$ cat src/rtl/tnn_pkg.sv
// Shared types and helpers for the spike-time (TNN) interface blocks.
package tnn_pkg;

    localparam int unsigned TIME_W_DEF = 3;

    typedef logic [TIME_W_DEF-1:0] spike_time_t;

    typedef enum logic [1:0] {
        IDLE = 2'd0,
        RUN  = 2'd1,
        REST = 2'd2
    } enc_state_e;

    // All-ones code of width w marks a channel that does not spike this gamma.
    function automatic logic [31:0] no_spike(input int unsigned w);
        return (32'd1 << w) - 32'd1;
    endfunction

endpackage

$ cat src/rtl/counter.sv
// Clearable up-counter primitive; also exposes the value it will hold next cycle.
module counter #(
    parameter int unsigned WIDTH = 3
) (
    input  logic             clk,
    input  logic             rst_n,
    input  logic             clr,
    input  logic             en,
    output logic [WIDTH-1:0] count,
    output logic [WIDTH-1:0] count_nxt_c
);

    logic [WIDTH-1:0] count_q;
    logic [WIDTH-1:0] count_d;

    // Next count: clear wins over increment.
    always_comb begin
        count_d = count_q;
        if (clr) begin
            count_d = '0;
        end else if (en) begin
            count_d = count_q + WIDTH'(1);
        end
    end

    // Count register.
    always_ff @(posedge clk or negedge rst_n) begin
        if (!rst_n) begin
            count_q <= '0;
        end else begin
            count_q <= count_d;
        end
    end

    assign count       = count_q;
    assign count_nxt_c = count_d;

endmodule

$ cat src/rtl/spike_lane.sv
// One spike line: latches its spike time and produces a sticky-low, idle-high edge.
module spike_lane
    import tnn_pkg::*;
#(
    parameter int unsigned TIME_W = 3
) (
    input  logic              clk,
    input  logic              rst_n,
    input  logic              load,     // accept a new time, start a fresh gamma
    input  logic              clr,      // force line idle-high
    input  logic              run,      // advance within the current gamma
    input  logic [TIME_W-1:0] in_time,
    input  logic [TIME_W-1:0] t_now,    // run index the line is being computed for
    output logic              spike
);

    localparam logic [TIME_W-1:0] NO_SPIKE = TIME_W'(no_spike(TIME_W));

    logic [TIME_W-1:0] time_q;
    logic [TIME_W-1:0] time_d;
    logic              spike_q;
    logic              spike_d;
    logic              fire_load;
    logic              fire_run;

    assign fire_load = (in_time != NO_SPIKE) && (in_time <= t_now);
    assign fire_run  = (time_q  != NO_SPIKE) && (time_q  <= t_now);

    // Line update: once low it stays low until cleared or reloaded.
    always_comb begin
        time_d  = time_q;
        spike_d = spike_q;
        if (clr) begin
            spike_d = 1'b1;
        end else if (load) begin
            time_d  = in_time;
            spike_d = ~fire_load;
        end else if (run) begin
            spike_d = spike_q & ~fire_run;
        end
    end

    // Latched time and line state.
    always_ff @(posedge clk or negedge rst_n) begin
        if (!rst_n) begin
            time_q  <= '0;
            spike_q <= 1'b1;
        end else begin
            time_q  <= time_d;
            spike_q <= spike_d;
        end
    end

    assign spike = spike_q;

endmodule

$ cat src/rtl/spike_time_encoder.sv
// Replays a frame of binary spike times as falling edges over one gamma cycle.
module spike_time_encoder
    import tnn_pkg::*;
#(
    parameter int unsigned NUM_CH   = 8,
    parameter int unsigned TIME_W   = 3,
    parameter int unsigned REST_CYC = 1
) (
    input  logic                     clk,
    input  logic                     rst_n,
    input  logic                     in_valid,
    output logic                     in_ready,
    input  logic [NUM_CH*TIME_W-1:0] in_times,
    input  logic                     flush,
    output logic [NUM_CH-1:0]        spike,
    output logic                     gamma_start,
    output logic                     gamma_clear,
    output logic                     busy,
    output logic [TIME_W-1:0]        t_now
);

    localparam int unsigned T_LAST = (1 << TIME_W) - 1;
    localparam int unsigned REST_W = (REST_CYC > 1) ? $clog2(REST_CYC) : 1;

    enc_state_e        state_q;
    enc_state_e        state_d;
    logic [REST_W-1:0] rest_q;
    logic [REST_W-1:0] rest_d;
    logic              gamma_start_q;
    logic              gamma_start_d;
    logic              gamma_clear_q;
    logic              gamma_clear_d;
    logic              busy_q;
    logic              busy_d;

    logic              run_clr;
    logic              run_en;
    logic              lane_load;
    logic              lane_clr;
    logic              lane_run;
    logic              last_rest;
    logic              accept;
    logic [TIME_W-1:0] t_cur;
    logic [TIME_W-1:0] t_nxt;

    // Ready only from state/counter registers; flush masks it for that cycle.
    assign last_rest = (state_q == REST) && (rest_q == '0);
    assign in_ready  = ((state_q == IDLE) || last_rest) && !flush;
    assign accept    = in_valid && in_ready;

    // Next-state, framing outputs and datapath controls.
    always_comb begin
        state_d       = state_q;
        rest_d        = rest_q;
        gamma_start_d = 1'b0;
        gamma_clear_d = 1'b0;
        busy_d        = busy_q;
        run_clr       = 1'b0;
        run_en        = 1'b0;
        lane_load     = 1'b0;
        lane_clr      = 1'b0;
        lane_run      = 1'b0;
        if (flush) begin
            state_d  = IDLE;
            rest_d   = '0;
            busy_d   = 1'b0;
            run_clr  = 1'b1;
            lane_clr = 1'b1;
        end else begin
            case (state_q)
                IDLE: begin
                    busy_d  = 1'b0;
                    run_clr = 1'b1;
                    if (accept) begin
                        state_d       = RUN;
                        gamma_start_d = 1'b1;
                        busy_d        = 1'b1;
                        lane_load     = 1'b1;
                    end
                end
                RUN: begin
                    busy_d = 1'b1;
                    if (t_cur == TIME_W'(T_LAST)) begin
                        state_d       = REST;
                        rest_d        = REST_W'(REST_CYC - 1);
                        gamma_clear_d = 1'b1;
                        run_clr       = 1'b1;
                        lane_clr      = 1'b1;
                    end else begin
                        run_en   = 1'b1;
                        lane_run = 1'b1;
                    end
                end
                REST: begin
                    run_clr = 1'b1;
                    if (last_rest) begin
                        if (accept) begin
                            state_d       = RUN;
                            gamma_start_d = 1'b1;
                            busy_d        = 1'b1;
                            lane_load     = 1'b1;
                        end else begin
                            state_d  = IDLE;
                            busy_d   = 1'b0;
                            lane_clr = 1'b1;
                        end
                    end else begin
                        rest_d        = rest_q - REST_W'(1);
                        gamma_clear_d = 1'b1;
                        busy_d        = 1'b1;
                    end
                end
                default: begin
                    state_d  = IDLE;
                    busy_d   = 1'b0;
                    run_clr  = 1'b1;
                    lane_clr = 1'b1;
                end
            endcase
        end
    end

    // State and framing registers.
    always_ff @(posedge clk or negedge rst_n) begin
        if (!rst_n) begin
            state_q       <= IDLE;
            rest_q        <= '0;
            gamma_start_q <= 1'b0;
            gamma_clear_q <= 1'b0;
            busy_q        <= 1'b0;
        end else begin
            state_q       <= state_d;
            rest_q        <= rest_d;
            gamma_start_q <= gamma_start_d;
            gamma_clear_q <= gamma_clear_d;
            busy_q        <= busy_d;
        end
    end

    // Run-time index t; lanes are fed the value t takes next cycle.
    counter #(
        .WIDTH(TIME_W)
    ) u_run_cnt (
        .clk         (clk),
        .rst_n       (rst_n),
        .clr         (run_clr),
        .en          (run_en),
        .count       (t_cur),
        .count_nxt_c (t_nxt)
    );

    for (genvar i = 0; i < NUM_CH; i++) begin : g_lane
        spike_lane #(
            .TIME_W(TIME_W)
        ) u_lane (
            .clk     (clk),
            .rst_n   (rst_n),
            .load    (lane_load),
            .clr     (lane_clr),
            .run     (lane_run),
            .in_time (in_times[i*TIME_W +: TIME_W]),
            .t_now   (t_nxt),
            .spike   (spike[i])
        );
    end

    assign gamma_start = gamma_start_q;
    assign gamma_clear = gamma_clear_q;
    assign busy        = busy_q;
    assign t_now       = t_cur;

endmodule
$ cat config.mk
export PLATFORM = ihp-sg13g2
export DESIGN_NAME = spike_time_encoder
export DESIGN_NICKNAME = d
export VERILOG_FILES = /design/src/rtl/tnn_pkg.sv /design/src/rtl/counter.sv /design/src/rtl/spike_lane.sv /design/src/rtl/spike_time_encoder.sv
export SDC_FILE = /design/constraint.sdc
export NUM_CORES = 1
export LEC_CHECK = 0
export BUFFER_PORTS_ARGS = -buffer_cell sg13g2_buf_2
export CORE_MARGIN = 22
export CORE_UTILIZATION = 35
export DETAILED_ROUTE_END_ITERATION = 8
export GPL_TIMING_DRIVEN = 0
export HOLD_SLACK_MARGIN = 0.15
export PLACE_DENSITY = 0.65
export SLEW_MARGIN = 20
export SYNTH_ARGS = -nofsm -noshare
export SYNTH_HDL_FRONTEND = slang
export SYNTH_SLANG_ARGS = --single-unit
$ cat constraint.sdc
create_clock -name clk -period 0.97 [get_ports clk]
set_input_delay 0.194 -clock clk [delete_from_list [all_inputs] [get_ports clk]]
set_output_delay 0.194 -clock clk [all_outputs]
set_load 0.01 [all_outputs]
======== Yosys cells after proc, flatten, opt, wreduce, memory -nomap -nowiden ========
Index checks and enable logic that the tools add are counted.
operators by class
  add/sub/neg operators ................... 2
  multipliers ............................. 0
  div/mod/pow operators ................... 0
  magnitude comparators ................... 16
  equality and inequality tests ........... 23
  shift-type cells ........................ 0
  muxes and demuxes ....................... 56
  bitwise logic cells ..................... 26
  reduce and logical (&&, ||, !) cells .... 27
operators by type and width
  kind                                            count
  != test 3 bit (second input constant)           20
  less-or-equal comparator 3 bit                  16
  two-way mux 1 bit                               44
  logical AND 1 bit                               19
  NOT 1 bit                                       18
  bitwise AND 1 bit                               8
  two-way mux 2 bit                               4
  two-way mux 3 bit                               2
  case mux 1 bit (2 select lines)                 3
  case mux 1 bit (3 select lines)                 2
  case mux 2 bit (3 select lines)                 1
  AND reduction 3 bit                             2
  nonzero test 3 bit                              2
  adder 3 x 1 -> 3 bit (second input constant)    1
  == test 3 bit (second input constant)           1
  == test 2 x 1 -> 1 bit (second input constant)  1
  == test 2 bit (second input constant)           1
  zero test 2 bit                                 1
  AND reduction 2 bit                             1
  zero test 1 bit                                 1
  logical OR 1 bit                                1
  subtractor 1 bit (second input constant)        1
word-level totals
  bits in registers ....................... 41
  bits in latches ......................... 0
  bits in writable memories ............... 0
  bits in read-only memories .............. 0
  input bits .............................. 28
  output and inout bits ................... 15
  logic and storage cells ................. 172
  memories ................................ 0

======== Longest topological paths before layout ========
Gate-level depths: netlist of run 1.
  word-level depth ........................ 13
  mapped depth ............................ 7
  mapped depth without buffers ............ 5

======== Cells and area by module ========
From an unflattened synthesis of run 1, not the netlist that was laid out.
unflattened totals
  cells, all modules ...................... 263
  area, all modules ....................... 4385.1 µm²
modules (own cells, without submodules)
  module              instances  cells an instance  area each (µm²)  seq. area each (µm²)
  spike_lane          8          28                 455.4            196.0
  spike_time_encoder  1          28                 513.5            293.9
  counter             1          11                 228.6            147.0

======== Worst setup path after synthesis of run 1 ========
OpenSTA, ideal clock, no wires.
  path type ............................... register to register
  from .................................... register state_q[0]
  to ...................................... register g_lane[1].u_lane.spike_q
  library setup time ...................... 123 ps
  arrival time ............................ 838 ps
  required time ........................... 847 ps
  setup slack ............................. 8 ps
  stages on the path, launching flop included .. 8
  path buffers ............................ 2
  period minus slack after synthesis ...... 962 ps
  path through ............................ dfrbpq_1 > nor2b_2 > nand2_2 > buf_8 > buf_8 > o21ai_1 > o21ai_1 > a21oi_2
on the way
  longest elaborated chain between the ends .. 12
  elaborated cells between the ends (all ways) .. 32
  classes of those cells .................. 2 x order compare; 2 x eq/ne; 17 x mux; 3 x bitwise; 8 x reduce/logical
ends and longest elaborated chain
  what                            line                       text
  start, declared                 spike_time_encoder.sv:25   enc_state_e state_q;
  start signal, assigned          spike_time_encoder.sv:132  state_q <= state_d;
  == test 2 x 1 -> 1 bit          spike_time_encoder.sv:70   case (state_q)
  two-way mux 1 bit               spike_time_encoder.sv:70
  two-way mux 1 bit               spike_time_encoder.sv:63   if (flush) begin
  two-way mux 3 bit               counter.sv:21              end else if (en) begin
  two-way mux 3 bit               counter.sv:19              if (clr) begin
  less-or-equal comparator 3 bit  spike_lane.sv:27           assign fire_run = (time_q != NO_SPIKE) && (time_q <= t_now);
  logical AND 1 bit               spike_lane.sv:27
  NOT 1 bit                       spike_lane.sv:39           spike_d = spike_q & ~fire_run;
  bitwise AND 1 bit               spike_lane.sv:39
  two-way mux 1 bit               spike_lane.sv:38           end else if (run) begin
  two-way mux 1 bit               spike_lane.sv:35           end else if (load) begin
  two-way mux 1 bit               spike_lane.sv:33           if (clr) begin
  end signal, assigned            spike_lane.sv:50           spike_q <= spike_d;
  end, declared                   spike_lane.sv:21           logic spike_q;
Several ways; a longest one is shown, not always the timed one. The select of a mux whose other input is x is not followed.
A chain may end at the register's enable or synchronous reset.

======== Final worst setup path of run 1 ========
Ends and elaborated chain as after synthesis.

==> flow_summary.ini, run 1 <==
[status]
status = complete, but fails checks
violations = setup timing

[synth]
yosysUniqueCellTypes = 29
netlist_instances = 202
netlist_area_mm2 = 0.00389
yosysTopAreaCell = dfrbpq_1
seq_area_frac_synth_pct = 51.7
synth_fp_nets = 230
synthTopCellsByArea = dfrbpq_1, mux2_1, o21ai_1
syn_area_per_cell_um2 = 19.2
ys.flop_type = dfrbpq_1
yosysTopAreaCellShare_pct = 51.7
ys_ff_latch = 41
yosys_warnings = 1

[critical_path]
cp.arrival_ps = 1200
path_buf_inv = 3
critPathMaxStageDelay_ps = 200
crit_slowest_cell = dfrbpq_2
crit_chain = nor2b_2 > nand2_2 > buf_8 > buf_16 > buf_1 > o21ai_1 > a221oi_1 > a21oi_2
crit_family = compound AO/OA/AOI/OAI gates
end_kind = flip-flop
path_class = flip-flop to flip-flop
worstPathRequired_ps = 1080
crit_fanout = 6
start_kind = flip-flop

[detailed_routing]
vias = 1916
wl_um = 8780
dr.pass1.iters = 4
via_per_inst = 5.95
ant_nets = 0
routedWlPerCell_um = 27.3
first_iter_violations = 98
drc = 0

[die]
core-area_mm2 = 0.0107
io_pins = 43
start_util_pct = 36.2
die_h_um = 149
die_w_um = 149
tap-cell-count = 0
dieArea_mm2 = 0.0223
placementRows = 27

[global_routing]
grt_usage_pct = 5.50
antenna_found_initial = 0
grt_pass1_vias = 1967
grt_pass1_wl_um = 13000
grt_remaining_overflow = 0
grt_max_degree = 9

[power_and_ir_drop]
p_leak_nw = 375
seqPwrFrac_pct = 64.5
power_switching_mw = 0.818
internal_power_mw = 3.38
combPwrFrac_pct = 17.2
power_switching_share_pct = 19.5
peakVddDrop_mv = 7.74
clockPowerShare_pct = 18.3
p_per_area_mw_per_mm2 = 777

[cts]
htree_levels = 3
clock-sinks = 41
path_clk_slew_ps = 50
cts_buffers = 9
cts_buffer_depth = 2
cts-root-buf = buf_4
tritoncts = built
clock_latency_ps = 240

[placement]
portBuffers = 42
dp_hpwl_um = 6180
placed_area_mm2 = 0.00439
gp_congestion = 0.491

[sta]
rsz0062_at_grt = true
drv_fanout = 0
fmax_mhz = 922
worst_pin_slew_ps = 243
setup_ws_ps = -114
clock_skew_ps = 5.68
setup_viol = 25
fin_crit_ps = 1080
slew_viol_final = 0
finalCritPeriodShare_pct = 112
slew_headroom_pct = 90.3
final_hold_viol_count = 0

[finish]
n_fill_cell = 606
fin_util_pct = 50.4
multi_input_area_mm2 = 0.00161
fin_area_mm2 = 0.00541
final_layout_size_suffix_gt1_share_pct = 33.9
diodes = 0
syn2layout_area_growth_pct = 39.2
finalNetCount = 345
regArea_mm2 = 0.00201

[flow_run]
max_cap_viol_count = 0

[hold_path]
hp-class = input port to flip-flop
## metrics by stage
step	power [mW]	setup slack, ps	instances	TNS [ps]	hold WS (ps)
5_1_grt	4.35	-159	322	-2780	150
3_3_place_gp	3.25	-197	244	-1820	290
2_1_floorplan	3.06	8.39	202	0	250
3_5_place_dp	3.28	-473	261	-8950	293
6_report	4.20	-114	322	-1120	166
4_1_cts	4.14	-92.1	299	-455	152
## synthesized netlist by cell type (3+ instances only)
library cell / number
a21oi_1: 8
a21oi_2: 8
a221oi_1: 9
and2_1: 4
buf_1: 8
buf_2: 3
buf_4: 3
buf_8: 4
dfrbpq_1: 41
inv_1: 9
mux2_1: 24
nor2_1: 5
nor2b_1: 8
nor3_1: 19
nor3_2: 5
o21ai_1: 27
## worst register-to-register path, delay by kind of cell, from the launching register on
family                 cells  stage delay [ps]
AOI/OAI and AO/OA          3              330
buffers and inverters      3              250
DFF                        1              200
and+or+nand+nor            2              190
## layout make-up
type	instances	area share, %
flip-flops and latches	41	37.2
inverters	10	1.04
clock inverters	7	0.704
multi-input cells	133	29.8
plain buffers	18	4.73
clock buffers	9	2.42
repair buffers	104	24.1
## worst paths after layout
kind	endpoint	from	depth (start not counted)	slack, ps
max in group asynchronous	g_lane[1].u_lane.time_q[1]$_DFFE_PN0P_	rst_n	3	360
hold / removal	g_lane[7].u_lane.time_q[0]$_DFFE_PN0P_	in_times[21]	2	170
setup / recovery	g_lane[1].u_lane.spike$_DFFE_PN1P_	state_q[0]$_DFFE_PN0P_	8	-110
hold reg to reg	rest_q$_DFFE_PN0P_	rest_q$_DFFE_PN0P_	1	310
min in group asynchronous	g_lane[2].u_lane.time_q[2]$_DFFE_PN0P_	rst_n	2	300
setup reg to reg	g_lane[1].u_lane.spike$_DFFE_PN1P_	state_q[0]$_DFFE_PN0P_	8	-110
## state kept, by name, summed over array words and instances (netlist names)
name                  flops
gamma_clear               1
busy                      1
g_lane.u_lane.time_q     24
g_lane.u_lane.spike       8
state_q                   2
gamma_start               1
rest_q                    1
u_run_cnt.count           3
## per-layer routing
metal | track usage (%) | routed length (um) | vias to the layer above
Metal1 | - | - | 991
Metal2 | 14.0 | 4520 | 856
Metal3 | 8.53 | 3840 | 69
Metal4 | 0.211 | 431 | 0
Metal5 | 0 | 0 | -
## timing repair
item | in CTS | in global routing
resized for setup | 36 | 9
endpoints found under the setup margin | 31 | 30
endpoints found under the hold margin | 1 | 16
setup buffers | 22 | 7
hold buffers | 1 | 16
cloned | 0 | 0
pin swaps | 22 | 5
## logic make-up after synthesis
logic type	synth area share [%]
DFF	51.7
xor gates and xnor gates	0.747
and+or+nand+nor	14.7
buffers and inverters	7.19
muxes	11.2
AOI/OAI and AO/OA	14.5
## power by group through the flow
stage          Sequential [mW]  Combinational [mW]  Clock [mW]
2_1_floorplan             2.70               0.361           0
3_3_place_gp              2.73               0.522           0
3_5_place_dp              2.73               0.547           0
4_1_cts                   2.71               0.655       0.782
5_1_grt                   2.73               0.780       0.841
6_report                  2.71               0.723       0.770
## placed cells by master (no fill, tap or decap), drive strengths merged
master,Yosys,routed
a21oi,16,16
a221oi,9,9
and2,5,5
and3,1,1
and4,1,1
buf,18,114
dfrbpq,41,41
dlygate4sd3,0,17
inv,10,17
mux2,24,24
nand2,2,2
nand2b,2,2
nand3,2,2
nor2,7,7
nor2b,9,9
nor3,24,24
nor4,1,1
o21ai,27,27
or3,1,1
xnor2,2,2
Note: power is estimated with default switching activity, not from simulation.
==> inputs of run 2 (changes only) <==
Settings changed: CORE_ASPECT_RATIO set to 0.9, MAX_ROUTING_LAYER set to Metal4.
==> flow_summary.ini, run 2 (synthesized netlist as in run 1, its figures left out) <==
[global_routing]
grt_max_degree = 9
grt_pass1_vias = 1947
antenna_found_initial = 0
grt_remaining_overflow = 0
grt_pass1_wl_um = 13000
grt_usage_pct = 7.67

[status]
status = complete, but fails checks
violations = setup timing

[die]
io_pins = 43
tap-cell-count = 0
core-area_mm2 = 0.0109
placementRows = 26
die_w_um = 155
start_util_pct = 35.7
dieArea_mm2 = 0.0223
die_h_um = 144

[detailed_routing]
route.metal4.wl_um = 531
wl_metal2_um = 4600
ant_nets = 0
drc = 0
routedWlPerCell_um = 27.9
first_iter_violations = 98
vias = 1896
metal3WireLength_um = 3920
dr.pass1.iters = 4
wl_um = 9050
via_per_inst = 5.83

[sta]
fin_tns_setup_ps = -1900
setup_ws_ps = -123
drv_fanout = 0
fin_crit_ps = 1090
setup_viol = 28
slew_viol_final = 0
clock_skew_ps = 9.25
final_hold_viol_count = 0
rsz0062_at_grt = true
worst_pin_slew_ps = 247
finalCritPeriodShare_pct = 113
slew_headroom_pct = 90.1
fmax_mhz = 915

[power_and_ir_drop]
p_per_area_mw_per_mm2 = 755
power_switching_mw = 0.832
internal_power_mw = 3.43
combPwrFrac_pct = 18.3
clockPowerShare_pct = 18.1
peakVddDrop_mv = 13.6
seqPwrFrac_pct = 63.6
total_power_mw = 4.26
p_leak_nw = 375
power_switching_share_pct = 19.5

[placement]
dp_hpwl_um = 6210
pre_cts_ws_ps = -497
gp_congestion = 0.605
portBuffers = 42

[critical_path]
end_kind = flip-flop
cp.arrival_ps = 1200
reg2regPathDepth = 9
worstPathRequired_ps = 1080
crit_fanout = 5
path_class = flip-flop to flip-flop
start_kind = flip-flop

[cts]
clock_latency_ps = 240
clock-sinks = 41
cts-root-buf = buf_4
path_clk_slew_ps = 50
tritoncts = built
cts_buffers = 9
htree_levels = 3
cts_buffer_depth = 2

[finish]
regMostFlops = g_lane.u_lane.time_q
diodes = 0
n_fill_cell = 610
largest_register_ffs = 24
finalNetCount = 348
syn2layout_area_growth_pct = 45.3
layout_common_cells = buf_2, dfrbpq_1, o21ai_1, buf_1, mux2_1
regArea_mm2 = 0.00202
multi_input_area_mm2 = 0.00164
final_common_cell = buf_2
final_layout_size_suffix_gt1_share_pct = 36.6

[hold_path]
min_delay_path_depth = 2
hp-class = input port to flip-flop

[flow_run]
max_cap_viol_count = 0
[run 2: cell types whose count changed in the layout (fill, tap and decap cells not counted), moves of 2 or more]
cell / delta
buf_16: +2
buf_1: -6
buf_4: -3
dfrbpq_2: +2
buf_8: +5
nor3_2: +2
dlygate4sd3_1: +6
nor3_1: -2
dfrbpq_1: -2
[run 2: area by class of cell]
type	count	area share [%]
Sequential cell	41	35.7
Multi-Input combinational cell	133	29.0
Timing Repair Buffer	108	26.1
Buffer	17	5.14
Clock buffer	9	2.31
Inverter	10	0.996
Clock inverter	7	0.675
[run 2: final timing paths]
kind	slack (ps)	from	endpoint
setup reg to reg	-120	state_q[0]$_DFFE_PN0P_	g_lane[1].u_lane.spike$_DFFE_PN1P_
hold reg to reg	300	rest_q$_DFFE_PN0P_	rest_q$_DFFE_PN0P_
setup / recovery	-120	state_q[0]$_DFFE_PN0P_	g_lane[1].u_lane.spike$_DFFE_PN1P_
min in group asynchronous	300	rst_n	g_lane[4].u_lane.time_q[2]$_DFFE_PN0P_
max in group asynchronous	170	rst_n	g_lane[5].u_lane.time_q[0]$_DFFE_PN0P_
hold / removal	170	in_times[11]	g_lane[3].u_lane.time_q[2]$_DFFE_PN0P_
[run 2: timing repair]
item	CTS	global route
setup buffers	16	10
pin swaps	17	11
hold endpoints to repair	6	17
hold buffers	6	17
resized for setup	33	32
setup endpoints to repair	31	21
[run 2: power groups by stage]
stage	registers (mW)	clock network, mW	logic (mW)
after detailed placement	2.73	0	0.549
final	2.71	0.771	0.780
after global placement	2.73	0	0.522
after CTS	2.71	0.787	0.649
after floorplan	2.70	0	0.361
after global routing	2.73	0.853	0.834
[run 2: routing by layer]
metal   vias up  share of wire, %  global-route usage [%]
Metal5        -                 0                       -
Metal4        0               5.9                   0.407
Metal3       73                43                    9.00
Metal2      824                51                    13.1
Metal1      999                 -                       -
[run 2: per-stage QoR]
step	std cells	area (um2)	utilization [%]	hold slack [ps]
global route	325	5650	51.8	153
CTS	298	5020	46.1	151
detailed placement	261	4390	40.3	293
floorplan	202	3890	-	250
finish	325	5650	51.8	168
global placement	244	4270	39.2	289
[run 2: critical path, cell delays in order, from the launching register on]
cell      delay (ps)
dfrbpq_2         210
nor2b_2          120
nand2_2           80
buf_8             90
buf_16            70
buf_16            70
buf_16            70
o21ai_1           80
o21ai_1           80
a21oi_2           80
==> inputs of run 3 (changes only) <==
Settings changed: GPL_TIMING_DRIVEN 0 to not set, HOLD_SLACK_MARGIN 0.15 to 0.03, PLACE_DENSITY 0.65 to 0.63.
==> flow_summary.ini, run 3 (synthesized netlist as in run 1, its figures left out) <==
[sta]
clock_skew_ps = 5.62
fin_crit_ps = 1010
setup_viol = 8
finalCritPeriodShare_pct = 104
slew_headroom_pct = 93.2
whs_ps = 138
final_hold_viol_count = 0
drv_fanout = 0
worst_pin_slew_ps = 171
fmax_mhz = 992
rsz0062_at_grt = true
slew_viol_final = 0
setup_ws_ps = -38.6

[detailed_routing]
routedWlPerCell_um = 27.0
dr.pass1.iters = 4
vias = 1801
drc = 0
first_iter_violations = 130
wl_um = 8280
via_per_inst = 5.89
ant_nets = 0

[die]
core-area_mm2 = 0.0109
start_util_pct = 35.7
dieArea_mm2 = 0.0223
io_pins = 43
tap-cell-count = 0
die_h_um = 144
die_w_um = 155
placementRows = 26

[critical_path]
path_class = flip-flop to flip-flop
reg2reg_from = state_q[0]$_DFFE_PN0P_
start_kind = flip-flop
worstPathRequired_ps = 1090
end_kind = flip-flop
crit_fanout = 8
cp.arrival_ps = 1130
startpoint = state_q[0]$_DFFE_PN0P_

[cts]
htree_levels = 3
cts_buffers = 9
clock_latency_ps = 240
clock-sinks = 41
cts-root-buf = buf_4
path_clk_slew_ps = 50
tritoncts = built
cts_buffer_depth = 2

[finish]
final_layout_size_suffix_gt1_share_pct = 42.2
diodes = 0
largest_register_ffs = 24
regMostFlops = g_lane.u_lane.time_q
layout_common_cells = buf_2, dfrbpq_1, buf_1
syn2layout_area_growth_pct = 32.4
finalNetCount = 329
final_common_cell = buf_2
n_fill_cell = 654

[placement]
gp_congestion = 0.602
dp_hpwl_um = 6280
pre_cts_ws_ps = -200
portBuffers = 42

[global_routing]
grt_pass1_vias = 1935
grt_pass1_wl_um = 12500
grt_remaining_overflow = 0
grt_usage_pct = 7.31
grt_max_degree = 9
antenna_found_initial = 0

[hold_path]
hp-class = input port to asynchronous set/reset pin

[power_and_ir_drop]
internal_power_mw = 3.32
power_switching_share_pct = 19.7
power_switching_mw = 0.814
p_leak_nw = 392
clockPowerShare_pct = 18.5
total_power_mw = 4.14
p_per_area_mw_per_mm2 = 805
seqPwrFrac_pct = 65.8
peakVddDrop_mv = 9.55
combPwrFrac_pct = 15.7

[flow_run]
max_cap_viol_count = 0

[status]
status = complete, but fails checks
violations = setup timing
==> run 3: path summary, 6_finish.rpt <==
kind | cells past startpoint | end | slack, ps
max | 7 | g_lane[4].u_lane.spike$_DFFE_PN1P_ | -40
min | 1 | g_lane[5].u_lane.time_q[1]$_DFFE_PN0P_ | 140
max reg2reg | 7 | g_lane[4].u_lane.spike$_DFFE_PN1P_ | -40
min reg2reg | 1 | rest_q$_DFFE_PN0P_ | 310
max in group asynchronous | 3 | g_lane[0].u_lane.time_q[1]$_DFFE_PN0P_ | 520
min in group clk | 2 | g_lane[6].u_lane.time_q[2]$_DFFE_PN0P_ | 160
==> run 3: power groups by stage <==
stage / clock network (mW) / logic, mW / registers [mW]
finish: 0.765 / 0.650 / 2.72
global route: 0.851 / 0.704 / 2.74
CTS: 0.778 / 0.605 / 2.72
detailed placement: 0 / 0.562 / 2.74
global placement: 0 / 0.553 / 2.73
floorplan: 0 / 0.361 / 2.70
==> run 3: per-layer routing <==
layer / vias to the layer above / routed length [um] / track usage (%)
Metal1: 956 / - / -
Metal2: 826 / 4530 / 13.5
Metal3: 19 / 3650 / 8.16
Metal4: 0 / 97 / 0
Metal5: - / 0 / -
==> run 3: cell type report <==
cell class	instances	area (um2)	share of cell area, %
clock inverters	7	38.1	0.741
repair buffers	106	1190	23.1
flip-flops and latches	41	2020	39.2
inverters	10	56.2	1.09
clock buffers	9	131	2.54
multi-input cells	133	1710	33.3
==> run 3: stage by stage <==
step	utilization (%)	setup TNS, ps	area [um2]	instances
after floorplan	-	0	3890	202
after global placement	41.9	-2110	4570	279
after detailed placement	41.9	-2180	4570	279
after CTS	45.1	-73.5	4920	297
after global routing	47.2	-660	5140	306
final	47.2	-206	5140	306
==> run 3: repair_timing <==
action | 4_1_cts | 5_1_grt
hold buffers | 0 | 0
resized for setup | 22 | 24
pin swaps | 7 | 12
gates cloned | 0 | 0
setup buffers | 2 | 9
setup endpoints to repair | 28 | 26
==> run 3: worst max-delay path, stage by stage, from the launching register on <==
cell and delay [ps]:
dfrbpq_2 200, nor2b_2 120, nand2_2 100, buf_2 110, buf_8 80, o21ai_1 110
a221oi_1 110, a21oi_2 70
